==> src/rtl/dmem_arbiter.sv <==
// rtl/dmem_arbiter.sv - two-port data memory arbiter with starvation bound and read response routing
module dmem_arbiter #(
  parameter int AW         = 32,
  parameter int DW         = 32,
  parameter int STARVE_MAX = 4
) (
  input  logic          clk,
  input  logic          reset,
  input  logic          p0_req,
  input  logic          p0_we,
  input  logic [AW-1:0] p0_addr,
  input  logic [DW-1:0] p0_wdata,
  output logic          p0_gnt,
  output logic          p0_rvalid,
  output logic [DW-1:0] p0_rdata,
  input  logic          p1_req,
  input  logic          p1_we,
  input  logic [AW-1:0] p1_addr,
  input  logic [DW-1:0] p1_wdata,
  output logic          p1_gnt,
  output logic          p1_rvalid,
  output logic [DW-1:0] p1_rdata,
  output logic          cpu_stall,
  output logic          misalign,
  output logic          mem_we,
  output logic          mem_re,
  output logic [AW-1:0] mem_addr,
  output logic [DW-1:0] mem_wdata,
  input  logic [DW-1:0] mem_rdata
);

  localparam int SW = $clog2(STARVE_MAX + 1);

  localparam logic [1:0] OWN_NONE = 2'd0;
  localparam logic [1:0] OWN_P0   = 2'd1;
  localparam logic [1:0] OWN_P1   = 2'd2;

  logic [SW-1:0] starve_cnt;
  logic [1:0]    resp_owner;
  logic          resp_zero;
  logic [DW-1:0] held0;
  logic [DW-1:0] held1;

  logic          starve_max;
  logic          p1_win;
  logic          any_gnt;
  logic          sel_we;
  logic [AW-1:0] sel_addr;
  logic [DW-1:0] sel_wdata;
  logic          aligned;
  logic [DW-1:0] resp_data;

  assign starve_max = (starve_cnt == SW'(STARVE_MAX));
  assign p1_win     = p1_req & (~p0_req | starve_max);

  // Grants are suppressed during reset so no memory strobe can escape.
  assign p1_gnt    = ~reset & p1_win;
  assign p0_gnt    = ~reset & p0_req & ~p1_win;
  assign any_gnt   = p0_gnt | p1_gnt;
  assign cpu_stall = ~reset & p0_req & ~p0_gnt;

  always_comb begin
    sel_we    = 1'b0;
    sel_addr  = '0;
    sel_wdata = '0;
    if (p1_gnt) begin
      sel_we    = p1_we;
      sel_addr  = p1_addr;
      sel_wdata = p1_wdata;
    end else if (p0_gnt) begin
      sel_we    = p0_we;
      sel_addr  = p0_addr;
      sel_wdata = p0_wdata;
    end
  end

  assign aligned   = (sel_addr[1:0] == 2'b00);
  assign mem_we    = any_gnt & sel_we & aligned;
  assign mem_re    = any_gnt & ~sel_we & aligned;
  assign mem_addr  = sel_addr;
  assign mem_wdata = sel_wdata;

  // A misaligned read still completes, returning zero instead of memory data.
  assign resp_data = resp_zero ? '0 : mem_rdata;
  assign p0_rvalid = (resp_owner == OWN_P0);
  assign p1_rvalid = (resp_owner == OWN_P1);
  assign p0_rdata  = p0_rvalid ? resp_data : held0;
  assign p1_rdata  = p1_rvalid ? resp_data : held1;

  always_ff @(posedge clk or posedge reset) begin
    if (reset) begin
      starve_cnt <= '0;
      resp_owner <= OWN_NONE;
      resp_zero  <= 1'b0;
      misalign   <= 1'b0;
      held0      <= '0;
      held1      <= '0;
    end else begin
      if (p1_req & ~p1_gnt)
        starve_cnt <= starve_max ? starve_cnt : starve_cnt + 1'b1;
      else
        starve_cnt <= '0;

      misalign  <= any_gnt & ~aligned;
      resp_zero <= ~aligned;

      if (any_gnt & ~sel_we)
        resp_owner <= p1_gnt ? OWN_P1 : OWN_P0;
      else
        resp_owner <= OWN_NONE;

      if (resp_owner == OWN_P0) held0 <= resp_data;
      if (resp_owner == OWN_P1) held1 <= resp_data;
    end
  end

endmodule
==> config.mk <==
export PLATFORM = asap7
export DESIGN_NAME = dmem_arbiter
export DESIGN_NICKNAME = d
export VERILOG_FILES = /design/src/rtl/dmem_arbiter.sv
export SDC_FILE = /design/constraint.sdc
export NUM_CORES = 1
export LEC_CHECK = 0
export ABC_AREA = 1
export BUFFER_PORTS_ARGS = -buffer_cell BUFx2_ASAP7_75t_R
export CAP_MARGIN = 40
export CORE_ASPECT_RATIO = 0.6
export CORE_MARGIN = 1.2
export CORE_UTILIZATION = 44
export CORNER = BC
export DETAILED_ROUTE_END_ITERATION = 10
export PLACE_DENSITY = 0.79
export SLEW_MARGIN = 10
export SYNTH_ARGS = -nofsm -noshare
export SYNTH_HDL_FRONTEND = slang
export SYNTH_SLANG_ARGS = --single-unit
export TNS_END_PERCENT = 20
==> constraint.sdc <==
# times in ps, capacitances in fF
create_clock -name clk -period 230 [get_ports clk]
set_input_delay 11.5 -clock clk [delete_from_list [all_inputs] [get_ports clk]]
set_output_delay 11.5 -clock clk [all_outputs]
set_load 1 [all_outputs]
==> Yosys cells after proc, flatten, opt, wreduce, memory -nomap -nowiden <==
Cells that the tools add are included.
{ "op_classes": {"add_sub_neg": 1, "n_eq_ne": 4, "muxes": 13, "n_bitwise": 20, "reduce_logical": 1} }
{ "op_table": {"columns": ["cell", "count"], "rows": [
  ["$mux 32", 7],
  ["$and 1x1->1", 11],
  ["$not 1->1", 7],
  ["$mux 3", 2],
  ["$mux 2", 2],
  ["$add 3x1->3 const B", 1],
  ["$eq 3x3->1 const B", 1],
  ["$eq 2x1->1 const B", 1],
  ["$eq 2x2->1 const B", 1],
  ["$logic_not 2->1", 1],
  ["$mux 1", 2],
  ["$ne 2x2->1 const B", 1],
  ["$or 1x1->1", 2]
]} }
{ "word_totals": {"reg_bits": 71, "in_bits": 166, "output_inout_bits": 136, "word_cells": 45} }

==> Longest topological paths before layout <==
Gate-level depths: netlist of run 1.
{ "logic_depth": {"ltp_word": 10, "depth_mapped": 7, "depth_no_buf": 7} }

==> Least setup slack after synthesis of run 1 <==
Ideal clock, no wire load.
{ "synth_path": {"path_type": "input-to-output", "from": "in reset", "to": "out mem_addr[22]", "t_arrival_ps": 168.4, "required_ps": 218.5, "path_slack_ps": 50.1, "cell_stages": 4, "path_buffers": 2, "path_cell_list": "INVx1 > BUFx6f > BUFx2 > AO32x1"} }
{ "synth_between": {"elab_chain_len": 5, "elab_cells_between_ends": 6, "classes_between": "mux (2); bitwise (4)"} }
{ "synth_lines": {"columns": ["element", "line", "rtl"], "rows": [
  ["from (decl)", "8", "input logic reset,"],
  ["$not 1->1 *", "57, 58", null],
  ["$and 1x1->1 (2 in a row)", "58", "assign p0_gnt = ~reset & p0_req & ~p1_win;"],
  ["$mux 32", "70", "end else if (p0_gnt) begin"],
  ["$mux 32 *", "66", "if (p1_gnt) begin"],
  ["to (decl)", "27", "output logic [AW-1:0] mem_addr,"]
]} }
Every way passes the cells marked *; elsewhere a longest branch is shown, timed or not.

==> Final worst setup path of run 1 <==
{ "layout_path": {"from": "reg starve_cnt[1]", "to": "out mem_addr[14]"} }
{ "layout_between": {"elab_chain_len": 7, "elab_cells_between_ends": 8, "classes_between": "eq/ne (1); mux (2); bitwise (5)"} }
{ "layout_lines": {"columns": ["element", "line", "rtl"], "rows": [
  ["from (decl)", "38", "logic [SW-1:0] starve_cnt;"],
  ["from (signal assigned)", "100", "starve_cnt <= starve_max ? starve_cnt : starve_cnt + 1'b1;"],
  ["$eq 3x3->1 *", "53", "assign starve_max = (starve_cnt == SW'(STARVE_MAX));"],
  ["$or 1x1->1 *", "54", "assign p1_win = p1_req & (~p0_req | starve_max);"],
  ["$and 1x1->1 *", "54", null],
  ["$not 1->1", "58", null],
  ["$and 1x1->1", "58", null],
  ["$mux 32", "70", null],
  ["$mux 32 *", "66", null]
]} }
Marked as above.

==> results.cfg, run 1 <==
[status]
status = finished with violations
violations = negative setup slack

[clock_network]
cts.sinks = 70
cts_buffers = 9
clk_pin_slew_worst_paths_ps = 17
htree_levels = 3
cts_root_buf = BUFx4
cts.path.max_buffers = 2
cts_tree = built
insertion_delay_ps = 46

[pwr]
power_mw = 1.45
peakVddDrop_mv = 4.90
p_leak_nw = 44.2
power.density_nw_per_um2 = 16600

[yosys]
ys_async_sr_fraction_pct = 100
synth-adder-area-share_pct = 0
synth-compound-area-share_pct = 24.6
synth_area_per_cell_um2 = 0.134
synth_xor_area_share_pct = 0.291
synth_ff_type = DFFASRHQNx1
yosys.area_share.simple_pct = 15.2
synth_area_um2 = 55.2
syn_inst = 411
yosys_warnings = 1
synthTopCellsByCount = 79 x INVx1, 70 x DFFASRHQNx1, 67 x AND3x1
yosysMostFrequentCell = INVx1
synth-seq-cells = 70
yosysTopAreaCell = DFFASRHQNx1
yosysSeqAreaShare_pct = 48.1
synth_comb_area_leader = compound AO/OA/AOI/OAI gates
synth_top_cell_area_share_pct = 48.1
synth_cell_types = 20
yosys-top-cells-area = DFFASRHQNx1 48%, AO32x1 13%, AND3x1 11%

[critical_path]
critPathLaunchType = flip-flop
crit_start = starve_cnt[1]$_DFFE_PP0P_
r2r_end = resp_owner[0]$_DFF_PP0_
crit-reg2reg-launch = starve_cnt[1]$_DFFE_PP0P_
r2r_setup_slack_ps = 41
arrival_ps = 232
r2r_cells = 8
crit_required_ps = 219
path_class = flip-flop to primary output
critPathMaxFanout = 32
cp-end-kind = primary output

[placed_design]
io_buffers = 301
place_inst = 817
place_area_um2 = 80.5
dp.final_hpwl_um = 1650
routabilityCongestion = 0.617
dp_slack_ps = 17.6

[floorplan]
fp.dieH_um = 11.1
dieArea_um2 = 187
fp-row-count = 31
ios = 302
start_util_pct = 45.9
coreArea_um2 = 120
die_w_um = 16.9

[finish]
fin_nets = 980
fin_util_pct = 72.4
multi_input_area_um2 = 22.2
antennaDiodeCount = 0
n_fill_cell = 619
final_area_um2 = 87.1
ff_latch_area_um2 = 26.5
drive_gt1_share_pct = 48.2
stdcell_count = 881
area_growth_pct = 57.8

[sta]
grt_setup_unrepaired = yes
layout_setup_ws_ps = -13.8
hold_violations = 0
finalSetupViolCount = 23
finClkSkew_ps = 2.08
max_clock_freq_mhz = 4100
finalCritPeriodShare_pct = 106
hold_slack_ps = 1.83
relSlewSlack_pct = 73.2
worst_pin_slew_ps = 85.8
slew_viol_final = 0
period_needed_ps = 244
fin_setup_tns_ps = -96.2

[global_route]
grt_overflow = 0
grt_max_degree = 53
grt_usage_pct = 13.4
grt_pass1_wl_um = 3100
grt_pass1_vias = 5634

[min_path]
hold_path.class = input port to flip-flop
min_to = held1[31]$_DFF_PP0_
min_from = mem_rdata[31]
hold_path_depth = 4

[drt]
dr_wl_m4_um = 388
dr.pass1.iters = 4
routed-via-count = 6302
drt_iter0_drc = 185
wl_per_cell_um = 2.41
drc = 0
dr_wl_m3_um = 854
wl_m2_um = 642
drt_wl_total_um = 2130
ant_nets = 0
via_per_inst = 7.15

[flow_run]
maxCapViolations = 0
[repair_timing]
| action | 4_1_cts | 5_1_grt |
|---|---|---|
| endpoints found under the hold margin | 65 | 3 |
| gates cloned | 2 | 0 |
| resized for setup | 14 | 19 |
| hold buffers | 33 | 3 |
| setup endpoints to repair | 66 | 77 |
| setup buffers | 9 | 1 |
| pin swaps | 11 | 13 |
[final cells by class]
cell class / count / area share (%)
Clock buffer: 15 / 2.23
Clock inverter: 1 / 0.100
Inverter: 79 / 4.04
Multi-Input combinational cell: 222 / 25.5
Sequential cell: 70 / 30.5
Tap cell: 62 / 2.08
Tie cell: 70 / 3.52
Timing Repair Buffer: 362 / 32.1
[power by group]
group	leakage, nW	switching, mW	total, mW	internal (mW)
clock network	1.67	0.160	0.374	0.214
registers	7.74	0.0303	0.522	0.491
logic	34.7	0.266	0.553	0.287
[cells by family after synthesis]
family	count (synthesis)
flops	70
simple gates	90
xor+xnor	1
buf+inv	118
compound gates	131
other cells	1
[critical path, cell delays in order, from the launching register on]
cell and delay, ps:
DFFASRHQNx1 51, NAND2x2 11, OAI21x1 22, AOI21x1 16
BUFx10 23, AO32x1 34, BUFx3 17
[sequential cells by signal (all words and copies together), names as in the netlist]
signal	flops
resp_owner	2
held0	32
starve_cnt	3
held1	32
misalign	1
[cells in the final DEF, fill, tap and decap left out]
cell type	count
BUFx10	1
BUFx16f	1
TIEHIx1	70
AND2x2	4
AO21x1	64
NAND2x1	2
BUFx4	9
NOR2x2	2
OR2x2	1
BUFx12f	2
BUFx8	1
AND3x1	67
XNOR2x2	1
INVx1	75
OAI21x1	1
BUFx12	3
NOR2x1	9
NAND2x2	3
AOI21x1	1
AO32x1	62
BUFx2	320
DFFASRHQNx1	70
AOI211x1	3
AND2x4	1
NAND3x2	1
INVx2	4
BUFx4f	1
BUFx3	36
BUFx6f	3
INVx4	1
[how the worst max path moves through the flow]
stage	endpoint
global placement	mem_addr[14]
finish	mem_addr[14]
floorplan	mem_addr[22]
CTS	mem_re
detailed placement	mem_addr[14]
global route	mem_we
[layer usage]
| metal | vias up | GRT usage (%) |
|---|---|---|
| M7 | - | 0 |
| M5 | 6 | 8.34 |
| M6 | 4 | 0.605 |
| M1 | 2178 | - |
| M4 | 258 | 8.80 |
| M3 | 772 | 21.7 |
| M2 | 3084 | 27.9 |
Note: power is estimated with default switching activity, not from simulation.
==> run 2, diff against run 1 <==
Settings changed: HOLD_SLACK_MARGIN from default to 8.0.
==> results.cfg, run 2 (synthesis results as in run 1) <==
[pwr]
p_leak_nw = 45.7
peakVddDrop_mv = 4.94
power.density_nw_per_um2 = 16300

[placed_design]
routabilityCongestion = 0.617
dp_slack_ps = 17.6
dp.final_hpwl_um = 1650
io_buffers = 301
place_area_um2 = 80.5

[sta]
finalSetupViolCount = 22
fin_setup_tns_ps = -62.1
relSlewSlack_pct = 72.3
hold_violations = 0
worst_pin_slew_ps = 88.6
layout_setup_ws_ps = -10.9
period_needed_ps = 241
max_clock_freq_mhz = 4150
finClkSkew_ps = 1.85
slew_viol_final = 0
finalCritPeriodShare_pct = 105
hold_slack_ps = 10.2
grt_setup_unrepaired = yes

[finish]
final_area_um2 = 89.6
fin_nets = 1014
drive_gt1_share_pct = 50.4
final_common_cell = BUFx2
final_cell_mix = 354 x BUFx2, 74 x INVx1, 70 x DFFASRHQNx1, 70 x TIEHIx1, 67 x AND3x1
top_regs = held0 (32), held1 (32), starve_cnt (3)
antennaDiodeCount = 0
multi_input_area_um2 = 22.2
n_fill_cell = 617
fin_util_pct = 74.5
area_growth_pct = 62.3
ff_latch_area_um2 = 26.5

[floorplan]
fp.dieH_um = 11.1
coreArea_um2 = 120
dieArea_um2 = 187
ios = 302
die_w_um = 16.9
start_util_pct = 45.9
fp-row-count = 31

[critical_path]
critPathLaunchType = flip-flop
cp-end-kind = primary output
critPathMaxFanout = 32
arrival_ps = 229
cp_num_buf_inv = 2
cp_cell_sequence = NAND2x2 -> OAI21x1 -> AOI21x1 -> BUFx10 -> AO32x1 -> BUFx3
crit_path_max_incr_delay_ps = 51
r2r_end = resp_owner[0]$_DFF_PP0_
r2r_cells = 8
crit_required_ps = 219
critPathTopFamily = compound AO/OA/AOI/OAI gates
path_class = flip-flop to primary output
r2r_setup_slack_ps = 41
crit_path_top_delay_cell = DFFASRHQNx1
crit-reg2reg-launch = starve_cnt[1]$_DFFE_PP0P_

[drt]
drt_wl_total_um = 2180
drc = 0
drt_iter0_drc = 213
wl_m2_um = 647
dr.pass1.iters = 3
routed-via-count = 6414
dr_wl_m3_um = 899
wl_per_cell_um = 2.38
dr_wl_m4_um = 389
via_per_inst = 7.01
ant_nets = 0

[global_route]
grt_pass1_vias = 5847
grt_pass1_wl_um = 3180
grt_max_degree = 53
grt_overflow = 0
grt_usage_pct = 13.7

[min_path]
min_to = misalign$_DFF_PP0_
hold_path.class = input port to flip-flop
min_from = p1_addr[0]
hold_path_depth = 6

[flow_run]
maxCapViolations = 0

[status]
violations = negative setup slack
status = finished with violations

[clock_network]
clk_pin_slew_worst_paths_ps = 16
insertion_delay_ps = 45
cts_root_buf = BUFx4
cts.path.max_buffers = 2
cts_tree = built
cts_buffers = 9
cts.sinks = 70
htree_levels = 3
[run 2: changes by cell type in the layout (fill, tap and decap cells not counted), sizes merged]
cell,change
BUF,+34
[run 2: per-stage QoR]
step,std cells,total power [mW]
global placement,816,1.04
floorplan,480,0.814
detailed placement,817,1.05
finish,915,1.46
global route,915,1.51
CTS,914,1.46
[run 2: tightest hold or removal path, stage by stage]
cell and delay, ps:
BUFx2 10, INVx1 6, NOR2x1 8, NOR2x1 10
NAND2x2 9, BUFx3 13
[run 2: final cells by class]
type | instances | share of cell area (%)
Sequential cell | 70 | 29.6
Tie cell | 70 | 3.42
Timing Repair Buffer | 396 | 34.0
Inverter | 79 | 3.94
Clock buffer | 15 | 2.17
Multi-Input combinational cell | 222 | 24.8
Tap cell | 62 | 2.02
Clock inverter | 1 | 0.0977
[run 2: what timing repair did]
item	4_1_cts	5_1_grt
endpoints found under the hold margin	79	0
resized for setup	14	20
setup buffers	9	1
cloned	2	0
hold buffers	70	0
setup endpoints to repair	66	75
pin swaps	11	14
[run 2: layer usage]
| layer | track usage [%] | part of all wire, % | up-vias |
|---|---|---|---|
| M1 | - | - | 2246 |
| M7 | 0.157 | 0.14 | - |
| M3 | 22.7 | 41 | 761 |
| M5 | 8.43 | 10 | 8 |
| M4 | 8.44 | 18 | 243 |
| M6 | 0.941 | 0.55 | 8 |
| M2 | 28.2 | 30 | 3148 |
[run 2: worst max-delay path by stage]
stage | start | to | depth (start not counted)
3_5_place_dp | starve_cnt[0]$_DFFE_PP0P_ | mem_addr[14] | 6
5_1_grt | starve_cnt[1]$_DFFE_PP0P_ | mem_we | 8
2_1_floorplan | reset | mem_addr[22] | 4
4_1_cts | starve_cnt[1]$_DFFE_PP0P_ | mem_re | 8
3_3_place_gp | starve_cnt[0]$_DFFE_PP0P_ | mem_addr[14] | 6
6_report | starve_cnt[1]$_DFFE_PP0P_ | mem_addr[14] | 6
[run 2: power breakdown]
group	internal (mW)	switching [mW]
Sequential	0.492	0.0303
Clock	0.214	0.160
Combinational	0.296	0.270
==> run 3, diff against run 2 <==
Settings changed: ABC_AREA 1 to 0, CAP_MARGIN 40 to default.
==> results.cfg, run 3 <==
[status]
status = completed

[sta]
fin_setup_tns_ps = 0
max_clock_freq_mhz = 4370
grt_setup_unrepaired = yes
finClkSkew_ps = 2.66
worst_pin_slew_ps = 91.9
finalCritPeriodShare_pct = 99.6
layout_setup_ws_ps = 1.03
hold_slack_ps = 9.70
relSlewSlack_pct = 71.3
hold_violations = 0
slew_viol_final = 0
finalSetupViolCount = 0
period_needed_ps = 229

[global_route]
grt_overflow = 0
grt_pass1_vias = 6007
gr-usage-m2_pct = 26.0
grt_pass1_wl_um = 3140
grtUsagem3_pct = 23.3
grt_max_degree = 66
grt_use_m4_pct = 8.64
grt_usage_pct = 13.2
grt-busiest-layer = M2

[pwr]
swShare_pct = 33.3
power_mw = 1.29
p_leak_nw = 44.5
power.net_switching_uw = 429
peakVddDrop_mv = 4.80
comb_power_share_pct = 39.1
p_clk_share_pct = 22.9
power.density_nw_per_um2 = 14600
seq_power_share_pct = 38.0
p_int_uw = 859

[finish]
final_cell_mix = 358 x BUFx2, 73 x INVx1, 70 x DFFASRHQNx1, 70 x TIEHIx1, 68 x AND3x1
drive_gt1_share_pct = 50.8
final_common_cell = BUFx2
antennaDiodeCount = 0
stdcell_count = 916
area_growth_pct = 58.5
n_fill_cell = 580
top_regs = held0 (32), held1 (32), starve_cnt (3)
fin_nets = 1016
multi_input_area_um2 = 21.9
fin_util_pct = 73.1
ff_latch_area_um2 = 26.5
final_area_um2 = 88.5

[yosys]
yosys-top-cells-area = DFFASRHQNx1 48%, AO32x1 14%, AND3x1 11%
yosysMostFrequentCell = INVx1
ys_async_sr_fraction_pct = 100
synth_area_um2 = 55.8
yosysTopAreaCell = DFFASRHQNx1
synth_ff_type = DFFASRHQNx1
yosysSeqAreaShare_pct = 47.5
synth-seq-cells = 70
synthTopCellsByCount = 73 x INVx1, 70 x DFFASRHQNx1, 68 x AND3x1
synth_top_cell_area_share_pct = 47.5
syn_inst = 409
synth_area_per_cell_um2 = 0.137
yosys_warnings = 1
synth_cell_types = 28

[floorplan]
fp-row-count = 31
coreArea_um2 = 121
die_w_um = 16.9
start_util_pct = 46.1
ios = 302
dieArea_um2 = 189
fp.dieH_um = 11.1

[drt]
dr_wl_m4_um = 396
routed-via-count = 6420
dr_wl_m3_um = 923
ant_nets = 0
via_per_inst = 7.01
drc = 0
wl_m2_um = 604
drt_wl_total_um = 2140
drt_iter0_drc = 216
dr.pass1.iters = 6
wl_per_cell_um = 2.34

[critical_path]
critPathLaunchType = flip-flop
crit-reg2reg-launch = starve_cnt[0]$_DFFE_PP0P_
crit_end = mem_addr[23]
crit_start = starve_cnt[0]$_DFFE_PP0P_
crit_path_top_delay_cell = DFFASRHQNx1
crit_path_max_incr_delay_ps = 52
r2r_end = resp_owner[0]$_DFF_PP0_
critPathTopFamily = flip-flops
cp_num_buf_inv = 2
r2r_setup_slack_ps = 64
cp-end-kind = primary output
path_depth = 5
critPathMaxFanout = 26
r2r_cells = 5
arrival_ps = 217
crit_required_ps = 219
path_class = flip-flop to primary output
cp_cell_sequence = NAND2x1 -> OR3x2 -> BUFx6f -> AO32x1 -> BUFx3

[placed_design]
routabilityCongestion = 0.640
dp_slack_ps = 29.4
place_area_um2 = 79.9
dp.final_hpwl_um = 1590
place_inst = 811
io_buffers = 301

[min_path]
hold_path.class = input port to flip-flop
min_from = p0_req

[clock_network]
cts.path.max_buffers = 2
insertion_delay_ps = 46
cts.sinks = 70
htree_levels = 3
cts_buffers = 9
cts_tree = built
clk_pin_slew_worst_paths_ps = 17
cts_root_buf = BUFx4

[flow_run]
maxCapViolations = 0
-- run 3: final cells by class --
type	count	share of cell area (%)
timing repair buffer	403	34.2
sequential	70	30.0
multi-input combinational	219	24.7
inverter	76	3.87
tie	70	3.46
tap	62	2.04
clock buffer	10	1.24
clock inverter	5	0.461
timing repair inverter	1	0.115
-- run 3: cell families after synthesis --
| logic type | Yosys count | share of synthesized area [%] |
|---|---|---|
| xor gates and xnor gates | 1 | 0.287 |
| other | 1 | 0.0783 |
| DFF | 70 | 47.5 |
| and+or+nand+nor | 83 | 13.6 |
| AOI/OAI and AO/OA | 135 | 25.2 |
| buffers and inverters | 119 | 13.3 |
-- run 3: what timing repair did --
action	4_1_cts	5_1_grt
hold buffers	80	0
resized for setup	3	24
gates cloned	1	0
pin swaps	1	24
setup buffers	6	3
endpoints found under the setup margin	67	69
endpoints found under the hold margin	121	0
-- run 3: layer usage --
metal  share of wire, %  up-vias
M7                    0        -
M3                   43      775
M6                 0.89        6
M2                   28     3133
M5                  9.1       12
M4                   18      224
M1                    -     2270
-- run 3: how the worst min path moves through the flow --
| stage | endpoint | cells after the start |
|---|---|---|
| after floorplan | resp_owner[0]$_DFF_PP0_ | 2 |
| after global placement | starve_cnt[0]$_DFFE_PP0P_ | 2 |
| after detailed placement | starve_cnt[0]$_DFFE_PP0P_ | 2 |
| after CTS | resp_owner[0]$_DFF_PP0_ | 4 |
| after global routing | resp_owner[0]$_DFF_PP0_ | 4 |
| final | resp_owner[0]$_DFF_PP0_ | 4 |
-- run 3: power by group through the flow --
| stage | Combinational [mW] | Clock, mW | Sequential (mW) |
|---|---|---|---|
| after detailed placement | 0.454 | 0 | 0.502 |
| final | 0.503 | 0.295 | 0.490 |
| after floorplan | 0.249 | 0 | 0.497 |
| after global routing | 0.525 | 0.312 | 0.493 |
| after CTS | 0.494 | 0.297 | 0.491 |
| after global placement | 0.449 | 0 | 0.500 |
-- run 3: worst reg2reg max path, stage delays in order (launching register included) --
cell	delay (ps)
DFFASRHQNx1	52
NAND2x1	19
OR3x2	26
BUFx6f	22
AND3x1	21
BUFx2	13
